**config.mk**
```make
export PLATFORM = asap7
export DESIGN_NAME = mt_pc_unit
export DESIGN_NICKNAME = d
export VERILOG_FILES = /design/src/rtl/mt_pc_unit_pkg.sv /design/src/rtl/mt_pc_unit_rr.sv /design/src/rtl/mt_pc_unit.sv
export SDC_FILE = /design/constraint.sdc
export NUM_CORES = 1
export LEC_CHECK = 0
export BUFFER_PORTS_ARGS = -buffer_cell BUFx4_ASAP7_75t_R
export CAP_MARGIN = 20
export CORE_MARGIN = 1
export CORE_UTILIZATION = 45
export CORNER = TC
export CTS_BUF_LIST = BUFx8_ASAP7_75t_R BUFx16f_ASAP7_75t_R
export CTS_CLUSTER_DIAMETER = 15
export DETAILED_ROUTE_END_ITERATION = 6
export PLACE_DENSITY_LB_ADDON = 0.12
export SLEW_MARGIN = 20
export SYNTH_ARGS = -nofsm -noshare
export SYNTH_HDL_FRONTEND = slang
export SYNTH_SLANG_ARGS = --single-unit
```
**constraint.sdc**
```tcl
# times in ps, capacitances in fF
create_clock -name clk -period 420 [get_ports clk]
set_input_delay 63 -clock clk [delete_from_list [all_inputs] [get_ports clk]]
set_output_delay 63 -clock clk [all_outputs]
set_load 3 [all_outputs]
```
**src/rtl/mt_pc_unit_pkg.sv**
```systemverilog
// Shared fetch definitions for the multi-context PC unit and IF/ID.
// Thread-ID width derivation, reset defaults and the fetch bundle.
package mt_pc_unit_pkg;

   localparam int unsigned FETCH_ADDR_W = 9;
   localparam int unsigned FETCH_TID_W  = 2;
   localparam int unsigned RESET_PC_DEF = 0;

   typedef struct packed {
      logic                    valid;
      logic [FETCH_TID_W-1:0]  tid;
      logic [FETCH_ADDR_W-1:0] pc;
   } fetch_t;

   // ceil(log2(n)), never below 1 so a single thread still has a tid bit
   function automatic int unsigned tid_w_of(input int unsigned n);
      int unsigned w;
      w = 1;
      while ((32'd1 << w) < n) w++;
      return w;
   endfunction

endpackage

```
**src/rtl/mt_pc_unit_rr.sv**
```systemverilog
// Rotating priority encoder: first set mask bit at or after ptr.
// Shared with the thread scheduler further down the pipeline.
module rr_pick_first #(
   parameter int unsigned N = 4,
   parameter int unsigned W = 2
) (
   input  logic [N-1:0] mask,
   input  logic [W-1:0] ptr,
   output logic [W-1:0] sel,
   output logic         any
);

   int idx;

   always_comb begin
      sel = '0;
      any = 1'b0;
      idx = 0;
      for (int i = 0; i < int'(N); i++) begin
         idx = int'(ptr) + i;
         if (idx >= int'(N)) idx = idx - int'(N);
         if (!any && mask[idx]) begin
            any = 1'b1;
            sel = W'(idx);
         end
      end
   end

endmodule

```
**src/rtl/mt_pc_unit.sv**
```systemverilog
// Per-thread program counters with round-robin fetch issue,
// stall hold and branch redirect; feeds IF/ID.
module mt_pc_unit
   import mt_pc_unit_pkg::*;
#(
   parameter int unsigned ADDR_W      = 9,
   parameter int unsigned NUM_THREADS = 4,
   parameter int unsigned TID_W       = tid_w_of(NUM_THREADS),
   parameter int unsigned STEP        = 1,
   parameter int unsigned RESET_PC    = RESET_PC_DEF
) (
   input  logic                   clk,
   input  logic                   reset,
   input  logic                   stall,
   input  logic [NUM_THREADS-1:0] thread_en,
   input  logic                   br_valid,
   input  logic [TID_W-1:0]       br_tid,
   input  logic [ADDR_W-1:0]      br_target,
   output logic                   fetch_valid,
   output logic [ADDR_W-1:0]      fetch_pc,
   output logic [TID_W-1:0]       fetch_tid
);

   logic [ADDR_W-1:0] pc_q [NUM_THREADS];
   logic [TID_W-1:0]  rr_ptr;
   logic [TID_W-1:0]  sel;
   logic [TID_W-1:0]  rr_next;
   logic              any;
   logic              issue;

   rr_pick_first #(
      .N (NUM_THREADS),
      .W (TID_W)
   ) u_pick (
      .mask (thread_en),
      .ptr  (rr_ptr),
      .sel  (sel),
      .any  (any)
   );

   assign issue = !stall && any;

   always_comb begin
      rr_next = sel + TID_W'(1);
      if (int'(sel) + 1 >= int'(NUM_THREADS)) rr_next = '0;
   end

   always_ff @(posedge clk) begin
      if (reset) begin
         for (int t = 0; t < int'(NUM_THREADS); t++)
            pc_q[t] <= ADDR_W'(RESET_PC);
         rr_ptr      <= '0;
         fetch_valid <= 1'b0;
         fetch_pc    <= '0;
         fetch_tid   <= '0;
      end else begin
         if (!stall) begin
            fetch_valid <= any;
            if (any) begin
               fetch_pc  <= pc_q[sel];
               fetch_tid <= sel;
               rr_ptr    <= rr_next;
            end
         end
         // redirect beats the post-issue increment; issued fetch is stale
         for (int t = 0; t < int'(NUM_THREADS); t++) begin
            if (br_valid && int'(br_tid) == t)
               pc_q[t] <= br_target;
            else if (issue && int'(sel) == t)
               pc_q[t] <= pc_q[t] + ADDR_W'(STEP);
         end
      end
   end

endmodule

```
== Yosys cells after proc, flatten, opt, wreduce, memory -nomap -nowiden ==
Memories as Yosys holds them, arrays and structs flattened. A register that Yosys moved wholly into a read port is not among the register bits.
Index checks and enable logic that the tools add are counted.

* $add $sub $neg: 13
* $lt $le $gt $ge: 9
* Eq/ne operators: 6
* Muxes and demuxes: 63
* Bitwise gates (word level): 9
* Reduce and logical (&&, ||, !) cells: 19

{| class="wikitable"
|+ Operator list
! kind !! number
|-
| 32-bit by 4-bit < comparator with 1-bit output (second input constant) || 4
|-
| 32-bit two-way mux || 4
|-
| 32-bit by 4-bit greater-or-equal comparator with 1-bit output (second input constant) || 3
|-
| 32-bit by 4-bit subtractor with 32-bit output (second input constant) || 3
|-
| 9-bit two-way mux || 8
|-
| 1-bit two-way mux || 42
|-
| 9-bit by 1-bit adder with 9-bit output (second input constant) || 4
|-
| 1-bit logical AND || 12
|-
| 2-bit two-way mux || 5
|-
| 1-bit binary-select mux with 2-bit select || 4
|-
| 2-bit equality test (second input constant) || 4
|-
| 1-bit OR || 8
|-
| 2-bit by 1-bit adder with 3-bit output (second input constant) || 2
|-
| 2-bit by 2-bit adder with 3-bit output (second input constant) || 2
|-
| 2-bit by 1-bit equality test with 1-bit output (second input constant) || 2
|-
| 1-bit zero test || 4
|-
| 2-bit zero test || 2
|-
| 2-bit by 3-bit subtractor with 4-bit output (second input constant) || 1
|-
| 2-bit by 3-bit greater-or-equal comparator with 1-bit output (second input constant) || 1
|-
| 3-bit greater-or-equal comparator (second input constant) || 1
|-
| 2-bit by 1-bit adder with 2-bit output (second input constant) || 1
|-
| 2-bit AND reduction || 1
|-
| 1-bit NOT || 1
|}

* Register bits: 5
* Bits in writable memories: 36
* Input port bits: 19
* Logic and storage cells: 123
* Memories kept: 1

{| class="wikitable"
|+ Memories
! name !! depth !! bits a word !! read ports !! clocked after Yosys merged registers in !! write ports !! line !! RTL
|-
| pc_q || 4 || 9 || 5 || 1 || 4 || mt_pc_unit.sv:24 || <nowiki>logic [ADDR_W-1:0] pc_q [NUM_THREADS];</nowiki>
|}

== Logic depth before layout (Yosys ltp) ==
Gate-level depths: netlist (run 1).

* Depth in word-level cells: 22
* Gate-level depth with buffers: 9
* Gate-level depth less buffers: 6

== By module ==
Synthesis (run 1) repeated with hierarchy kept, for this count alone.

* Cell total of the unflattened synthesis: 380
* Area, all modules: 45.475 sq um

{| class="wikitable"
|+ By module, submodules not included
! module !! instances !! cells an instance !! area each (sq um) !! sequential area each (sq um)
|-
| mt_pc_unit || 1 || 365 || 44.090 || 14.580
|-
| rr_pick_first || 1 || 15 || 1.385 || 0.000
|}

== Worst setup path before layout (run 1) ==
OpenSTA, ideal clock, no wires.

* Path kind: register -> register
* Start point: register rr_ptr[1]
* End point: memory pc_q[0][2]
* Arrival: 286.8 ps
* Required time: 400.6 ps
* Path slack: 113.8 ps
* Cell stages (with the launch flop): 7
* Buffers on the path: 1
* Path through: DFFHQNx1 -> OA211x2 -> OA21x2 -> BUFx3 -> OR5x1 -> XOR2x2 -> AO22x2

{| class="wikitable"
|+ RTL lines
! item !! line !! RTL
|-
| start, declared || mt_pc_unit.sv:25 || <nowiki>logic [TID_W-1:0] rr_ptr;</nowiki>
|-
| start signal, assigned || mt_pc_unit.sv:62 || <nowiki>rr_ptr <= rr_next;</nowiki>
|-
| end, declared || mt_pc_unit.sv:24 ||
|}

==> impl_metrics.tcl, run 1 <==
set metrics [dict create \
    status "complete, no violations" \
    clock-sinks 50 \
    postCtsSetupRepairBufs 0 \
    synthCells 367 \
    cp_max_fo 11 \
    relSlewSlack 0.701 \
    clk_latency_ps 50 \
    ys_seq_area_frac 0.321 \
    die_w_um 12.0 \
    ios 31 \
    p_seq_frac 0.475 \
    synthXorXnorAreaFrac 0.0389 \
    wl_per_cell_um 2.30 \
    clockPowerShare 0.283 \
    synth_async_sr_flop_share 0 \
    synth_area_um2 45.4 \
    die_h_um 12.0 \
    dr_wl_m3_um 511 \
    root_buffer "BUFx8" \
    p_int_uw 241 \
    hold_slack_ps 37.9 \
    synth-main-ff-cell "DFFHQNx1" \
    wl_m4_um 76 \
    row_count 36 \
    synth_cell_type_count 35 \
    crit_path_end_kind "flip-flop" \
    routabilityCongestion 0.583 \
    hpwl_um 800 \
    area_delta_synth_final_pct 11.3 \
    fin_nets 409 \
    drive_gt1_frac 0.276 \
    yosys_warnings 1 \
    start_util 0.467 \
    coreArea_um2 97.1 \
    numCtsBuffers 5 \
    skew_ps 2.71 \
    vias_per_cell 7.73 \
    finalSetupViolCount 0 \
    firstDrtPassIters 4 \
    drtIter0Drc 91 \
    overflow 0 \
    io_buffers 30 \
    path_class "reg -> reg" \
    p_comb_frac 0.242 \
    fin_crit_sh 0.847 \
    synth_comb_area_leader "compound AO/OA/AOI/OAI gates" \
    start_kind "flip-flop" \
    postSynthAreaPerCell_um2 0.124 \
    track_usage 0.0897 \
    max_cap_viol_count 0 \
    leakagePower_nw 42.0 \
    holdBufCountCts 0 \
    slew_viol_final 0 \
    cts_buffer_depth 2 \
    grt_pass1_wl_um 1660 \
    ir_drop_mv 3.05 \
    grt_pass1_vias 3222 \
    synthSimpleGateAreaFrac 0.223 \
    rsz0062_at_grt "no" \
    diodes 0 \
    synth_fa_ha_area_frac 0 \
    synth_seq_cells 50 \
    clk_pin_slew_ps 18 \
    synth_nets 386 \
    period_minus_slack_ps 356 \
    cts_max_level 2 \
    setup_tns_ps 0 \
    wl_m2_um 450 \
    hold_viol_final 0 \
    hold_class "in -> reg" \
    p_switching_uw 104 \
    swShare 0.301 \
    power_density_mw_per_mm2 6840 \
    die-area_um2 145 \
    grt_start_max_net_pins 24 \
    tightest_slew_ps 95.6 \
    required_ps 466 \
    max_clock_freq_mhz 2810 \
    vias 3580 \
    ant_nets 0 \
    drc 0 \
    cts_tree "done" \
    cts.repair.resized 0 \
    arrival_ps 401 \
    wirelength_um 1070 \
    synth_compound_gate_area_share 0.336 \
]
==> metal layers <==
metal / part of all wire / GRT usage / up-vias
M6: 0 / 0 / 0
M3: 0.48 / 0.177 / 178
M1: - / - / 1390
M4: 0.071 / 0.0206 / 23
M5: 0.024 / 0.0241 / 0
M7: 0 / 0 / -
M2: 0.42 / 0.214 / 1989
==> cell type report <==
type,instances,area [um^2]
Fill cell,548,46.6
Multi-Input combinational cell,252,27.1
Sequential cell,50,14.6
Timing Repair Buffer,35,3.50
Tap cell,72,2.10
Inverter,46,2.03
Clock buffer,6,1.05
Clock inverter,2,0.102
==> synthesized netlist by cell type, types with 3 or more instances <==
cell type | number | area (um^2)
AND2x2 | 11 | 0.962
AND3x1 | 8 | 0.700
AND4x1 | 11 | 1.12
AO21x1 | 30 | 2.62
AO221x1 | 5 | 0.729
AO22x1 | 8 | 1.05
AO32x1 | 28 | 3.27
AOI211x1 | 3 | 0.525
AOI21x1 | 8 | 0.933
BUFx2 | 10 | 0.729
BUFx3 | 7 | 0.612
DFFHQNx1 | 50 | 14.6
INVx1 | 45 | 1.97
NAND2x1 | 28 | 2.45
NOR2x1 | 8 | 0.700
OA211x2 | 14 | 1.63
OA21x2 | 12 | 1.22
OAI21x1 | 15 | 1.75
OAI22x1 | 3 | 0.437
OR2x2 | 11 | 0.962
OR3x1 | 16 | 1.40
OR4x1 | 10 | 1.02
OR5x1 | 3 | 0.350
XOR2x2 | 9 | 1.44
==> through the flow <==
stage / setup slack [ps] / util / instance area (um^2) / total power [mW] / std cells
detailed placement: 49.1 / 0.508 / 49.3 / 0.252 / 455
global route: 54.5 / 0.520 / 50.5 / 0.355 / 463
CTS: 68.7 / 0.520 / 50.5 / 0.346 / 463
global placement: 51.5 / 0.508 / 49.3 / 0.252 / 455
finish: 64.5 / 0.520 / 50.5 / 0.346 / 463
floorplan: 114 / - / 45.4 / 0.234 / 367
==> flip-flops by register name (all words and copies together), names as in the netlist <==
| name | cells |
|---|---|
| pc_q | 36 |
| fetch_pc | 9 |
| fetch_tid | 2 |
| rr_ptr | 2 |
| fetch_valid | 1 |
==> power groups by stage <==
stage | registers, mW | logic [mW] | clock network, mW
floorplan | 0.167 | 0.0669 | 0
global placement | 0.169 | 0.0830 | 0
detailed placement | 0.169 | 0.0833 | 0
CTS | 0.164 | 0.0834 | 0.0988
global route | 0.165 | 0.0874 | 0.102
finish | 0.164 | 0.0836 | 0.0978
==> worst max-delay path, stage by stage (launching register included) <==
cell and delay [ps]:
DFFHQNx1 74, AND3x1 25, AO221x1 41, OR3x1 59, OR3x1 70, OA211x2 45, AO221x1 32
==> path summary, 6_finish.rpt <==
kind	start	end	slack, ps	depth (start not counted)
min reg2reg	fetch_tid[1]$_SDFFE_PP0P_	fetch_tid[1]$_SDFFE_PP0P_	59	1
max	rr_ptr[1]$_SDFFE_PP0P_	pc_q[2][7]$_SDFFCE_PN0P_	64	6
max reg2reg	rr_ptr[1]$_SDFFE_PP0P_	pc_q[2][7]$_SDFFCE_PN0P_	64	6
min	reset	rr_ptr[0]$_SDFFE_PP0P_	38	2
==> cells by family after synthesis <==
| family | Yosys count |
|---|---|
| AO/OA/AOI/OAI | 132 |
| XOR/XNOR | 11 |
| AND/OR/NAND/NOR | 109 |
| flip-flops | 50 |
| buffers and inverters | 65 |
==> layout by cell type (no fill, tap or decap), types with 2 or more instances in the layout <==
master,n
AO32x1,28
AO21x1,30
OR3x1,16
BUFx3,5
AND2x2,11
AND3x1,8
OA21x2,12
NAND2x1,28
AO22x1,8
OAI21x1,15
OA211x2,14
BUFx4,30
INVx1,46
NOR2x1,8
AOI21x1,8
XOR2x2,9
OAI22x1,3
DFFHQNx1,50
OR4x1,10
XNOR2x2,2
OR5x1,3
AO221x1,5
INVx2,2
BUFx8,6
AOI211x1,3
AND4x1,11
OR2x2,11
OA31x2,2
Power figures use the tool's default switching activity.
==> inputs of run 2 (changes only) <==
Clock period 420 ps to 360 ps, I/O delays scaled along.
==> run 2 against run 1 <==
  * Critical path type unchanged
  * Sequential share of layout area shrank 0.39 points
  * Count of clock-buffer cells in the layout is the same
  * Clock skew grew 1.8 ps
  * Combinational power grew 21%
  * Clock power grew 29%
  * Maximum frequency grew 11%
  * Core utilization grew 0.71 points
  * First-iteration DRC count shrank 13%
  * Final cell count grew 1.3%
  * Via count grew 0.20%
  * Critical endpoint is now pc_q[2][5]$_SDFFCE_PN0P_
  * Die area is the same
==> impl_metrics.tcl, run 2 (synthesis results as in run 1) <==
set metrics [dict create \
    start_kind "flip-flop" \
    start_util 0.467 \
    row_count 36 \
    setup_tns_ps 0 \
    max_cap_viol_count 0 \
    ir_drop_mv 2.51 \
    p_comb_frac 0.241 \
    root_buffer "BUFx8" \
    overflow 0 \
    regToRegStartpoint "rr_ptr[1]$_SDFFE_PP0P_" \
    drive_gt1_frac 0.287 \
    power.total_uw 417 \
    wl_m4_um 105 \
    p_seq_frac 0.456 \
    track_usage 0.0866 \
    hold_end "rr_ptr[0]$_SDFFE_PP0P_" \
    grt_pass1_wl_um 1630 \
    ios 31 \
    drc 0 \
    wl_m2_um 430 \
    layout.cells.non_filler 469 \
    fin_crit_sh 0.893 \
    cts_buffer_depth 2 \
    hold_path_depth 2 \
    drtIter0Drc 79 \
    crit_path_end_kind "flip-flop" \
    rsz0062_at_grt "no" \
    cts.repair.resized 0 \
    swShare 0.297 \
    clockPowerShare 0.303 \
    coreArea_um2 97.1 \
    hold_slack_ps 26.9 \
    holdBufCountCts 0 \
    tightest_slew_ps 90.7 \
    die_w_um 12.0 \
    hold_start "reset" \
    grt_pass1_vias 3109 \
    die_h_um 12.0 \
    wl_per_cell_um 2.26 \
    hpwl_um 811 \
    io_buffers 30 \
    finalSetupViolCount 0 \
    clock-sinks 50 \
    firstDrtPassIters 2 \
    diodes 0 \
    leakagePower_nw 43.0 \
    top_register "pc_q" \
    vias_per_cell 7.65 \
    cp_max_fo 11 \
    grt_start_max_net_pins 24 \
    final_common_cell "DFFHQNx1" \
    reg_top3 "pc_q: 36 flops, fetch_pc: 9 flops" \
    final_cell_mix "50 x DFFHQNx1, 46 x INVx1, 30 x AO21x1, 30 x BUFx4" \
    dp_worst_setup_slack_ps 36.2 \
    clk_pin_slew_ps 20 \
    area_delta_synth_final_pct 12.8 \
    r2r_slack_ps 38 \
    relSlewSlack 0.717 \
    cts_tree "done" \
    wirelength_um 1060 \
    required_ps 406 \
    final_area_um2 51.2 \
    r2r_end "pc_q[2][5]$_SDFFCE_PN0P_" \
    dr_wl_m3_um 507 \
    power_density_mw_per_mm2 8150 \
    setup_slack_ps 38.5 \
    skew_ps 4.56 \
    ant_nets 0 \
    hold_viol_final 0 \
    final_core_util 0.527 \
    largest_reg_flops 36 \
    hold_class "in -> reg" \
    status "complete, no violations" \
    arrival_ps 368 \
    p_switching_uw 124 \
    p_int_uw 293 \
    fin_nets 415 \
    clk_latency_ps 52 \
    numCtsBuffers 5 \
    worstRegToRegCells 6 \
    die-area_um2 145 \
    path_class "reg -> reg" \
    cts_max_level 2 \
    dpl_cell_area_um2 49.9 \
    routabilityCongestion 0.568 \
    topRoutingLayerUsed "M5" \
    max_clock_freq_mhz 3110 \
    dp_cells 461 \
    vias 3587 \
    postCtsSetupRepairBufs 0 \
    slew_viol_final 0 \
    critPathLaunch "rr_ptr[1]$_SDFFE_PP0P_" \
    period_minus_slack_ps 322 \
]
## run 2: cell types whose count changed in the layout (fill, tap and decap cells not counted)
cell | previous run | this run
INVx2 | 2 | 1
INVx3 | 0 | 1
BUFx16f | 0 | 1
BUFx3 | 5 | 11
BUFx8 | 6 | 5
## run 2: per-layer routing
| metal | vias up | track usage |
|---|---|---|
| M1 | 1402 | - |
| M5 | 0 | 0.0152 |
| M7 | - | 0 |
| M3 | 210 | 0.172 |
| M4 | 15 | 0.0225 |
| M6 | 0 | 0 |
| M2 | 1960 | 0.210 |
## run 2: critical path: stages (launching register included)
cell and delay (ps):
DFFHQNx1 75, AND3x1 25, AO221x1 40, OR3x1 37, OR3x1 61, OA211x2 45, AO221x1 31
## run 2: power groups by stage
| stage | combinational, mW | sequential [mW] | clock (mW) |
|---|---|---|---|
| after floorplan | 0.0781 | 0.195 | 0 |
| after global placement | 0.0995 | 0.197 | 0 |
| after detailed placement | 0.100 | 0.197 | 0 |
| after CTS | 0.100 | 0.191 | 0.128 |
| after global routing | 0.104 | 0.191 | 0.133 |
| final | 0.101 | 0.190 | 0.126 |
## run 2: layout make-up
type	instances	area, um^2
repair buffers	41	4.02
well taps	72	2.10
multi-input cells	252	27.1
inverters	46	2.03
clock buffers	6	1.20
fillers	525	45.9
clock inverters	2	0.117
flip-flops and latches	50	14.6
## run 2: worst max path at each step
stage	slack, ps	endpoint
after floorplan	54	pc_q[0][2]$_SDFFCE_PN0P_
after global placement	41	pc_q[1][7]$_SDFFCE_PN0P_
after detailed placement	36	pc_q[2][5]$_SDFFCE_PN0P_
after CTS	39	pc_q[2][5]$_SDFFCE_PN0P_
after global routing	33	pc_q[2][7]$_SDFFCE_PN0P_
final	38	pc_q[2][5]$_SDFFCE_PN0P_
==> inputs of run 3 (changes only) <==
Settings changed: CAP_MARGIN 20 to 25, CELL_PAD_IN_SITES_DETAIL_PLACEMENT set to 1, CELL_PAD_IN_SITES_GLOBAL_PLACEMENT set to 2, CORE_UTILIZATION 45 to 39.
==> run 3 against run 2 <==
  * Final cell count up 1.5%
  * Flip-flop and latch count unchanged
  * Register-to-register slack got worse by 5 ps
  * Critical endpoint unchanged
  * Largest cell class unchanged
  * Largest power group unchanged
==> impl_metrics.tcl, run 3 (synthesis results as in run 1) <==
set metrics [dict create \
    tightest_slew_ps 94.3 \
    root_buffer "BUFx8" \
    p_seq_frac 0.450 \
    die_w_um 12.8 \
    required_ps 407 \
    cts_tree "done" \
    io_buffers 30 \
    critPathLaunch "rr_ptr[1]$_SDFFE_PP0P_" \
    grt_start_max_net_pins 24 \
    cts_buffer_depth 2 \
    max_clock_freq_mhz 3060 \
    max_cap_viol_count 0 \
    largest_reg_flops 36 \
    start_kind "flip-flop" \
    numCtsBuffers 5 \
    final_common_cell "DFFHQNx1" \
    coreArea_um2 113 \
    clk_latency_ps 50 \
    skew_ps 2.93 \
    area_delta_synth_final_pct 13.5 \
    hold_class "in -> reg" \
    p_switching_uw 127 \
    p_int_uw 295 \
    power_density_mw_per_mm2 8190 \
    wirelength_um 1150 \
    hold_viol_final 0 \
    leakagePower_nw 43.2 \
    rsz0062_at_grt "no" \
    overflow 0 \
    drc 0 \
    nFillCells 748 \
    p_comb_frac 0.243 \
    regToRegStartpoint "rr_ptr[1]$_SDFFE_PP0P_" \
    worstRegToRegCells 5 \
    r2r_end "pc_q[2][5]$_SDFFCE_PN0P_" \
    row_count 39 \
    finalSetupViolCount 0 \
    die-area_um2 163 \
    reg_top3 "pc_q: 36 flops, fetch_pc: 9 flops" \
    top_register "pc_q" \
    arrival_ps 374 \
    setup_slack_ps 33.4 \
    clk_pin_slew_ps 19 \
    routabilityCongestion 0.561 \
    hold_end "rr_ptr[1]$_SDFFE_PP0P_" \
    clock-sinks 50 \
    hold_start "reset" \
    grt_pass1_wl_um 1780 \
    status "complete, no violations" \
    swShare 0.301 \
    wl_m4_um 79 \
    fin_crit_sh 0.907 \
    crit_path_end_kind "flip-flop" \
    wl_m2_um 480 \
    ant_nets 0 \
    dr_wl_m3_um 556 \
    track_usage 0.0865 \
    dp_worst_setup_slack_ps 30.2 \
    ios 31 \
    vias 3549 \
    cp_max_fo 14 \
    ir_drop_mv 3.28 \
    final_cell_mix "50 x DFFHQNx1, 45 x INVx1, 30 x AO21x1, 30 x BUFx4" \
    r2r_slack_ps 33 \
    die_h_um 12.8 \
    clockPowerShare 0.307 \
    grt_pass1_vias 3339 \
    setup_tns_ps 0 \
    start_util 0.401 \
    cts_max_level 2 \
    wl_per_cell_um 2.41 \
    cts.repair.resized 0 \
    drive_gt1_frac 0.291 \
    period_minus_slack_ps 327 \
    relSlewSlack 0.705 \
    firstDrtPassIters 4 \
    hpwl_um 884 \
    diodes 0 \
    hold_path_depth 2 \
    drtIter0Drc 56 \
    holdBufCountCts 0 \
    vias_per_cell 7.46 \
    path_class "reg -> reg" \
    slew_viol_final 0 \
    postCtsSetupRepairBufs 0 \
    fin_nets 416 \
]
-- run 3: worst max path at each step --
stage | to | slack (ps) | depth (start not counted)
global placement | pc_q[2][5]$_SDFFCE_PN0P_ | 32 | 7
finish | pc_q[2][5]$_SDFFCE_PN0P_ | 33 | 5
CTS | pc_q[2][5]$_SDFFCE_PN0P_ | 36 | 5
floorplan | pc_q[0][2]$_SDFFCE_PN0P_ | 54 | 6
detailed placement | pc_q[2][7]$_SDFFCE_PN0P_ | 30 | 7
global route | pc_q[2][5]$_SDFFCE_PN0P_ | 27 | 5
-- run 3: per-stage QoR --
step                      hold slack (ps)  std cells   util  area, um^2  total power, mW
final                                28.3        476  0.455        51.5            0.422
after global routing                 27.1        476  0.455        51.5            0.435
after CTS                            27.8        476  0.455        51.5            0.424
after detailed placement             62.7        468  0.443        50.1            0.299
after global placement               61.9        468  0.443        50.1            0.299
after floorplan                      56.6        367      -        45.4            0.273
-- run 3: worst max-delay path: stages, from the launching register on --
cell and delay, ps:
DFFHQNx1 75, OA211x2 58, OA21x2 45, OR3x1 65
OA211x2 44, AO221x1 31
-- run 3: routing by layer --
layer | part of all wire | vias to the layer above | track usage
M1 | - | 1404 | -
M6 | 0 | 0 | 0
M5 | 0.024 | 0 | 0.0203
M4 | 0.069 | 25 | 0.0168
M3 | 0.49 | 150 | 0.172
M7 | 0 | - | 0
M2 | 0.42 | 1970 | 0.211
-- run 3: layout make-up --
type / instances / area [um^2] / share of cell area
sequential: 50 / 14.6 / 0.283
clock buffer: 6 / 1.20 / 0.0232
multi-input combinational: 252 / 27.1 / 0.527
tap: 78 / 2.27 / 0.0442
inverter: 46 / 2.03 / 0.0394
timing repair buffer: 42 / 4.11 / 0.0799
clock inverter: 2 / 0.160 / 0.00312
-- run 3: power by group through the flow --
| stage | sequential (mW) | clock, mW | combinational [mW] |
|---|---|---|---|
| 4_1_cts | 0.190 | 0.131 | 0.103 |
| 3_3_place_gp | 0.196 | 0 | 0.103 |
| 3_5_place_dp | 0.196 | 0 | 0.103 |
| 6_report | 0.190 | 0.129 | 0.102 |
| 5_1_grt | 0.191 | 0.137 | 0.108 |
| 2_1_floorplan | 0.195 | 0 | 0.0781 |
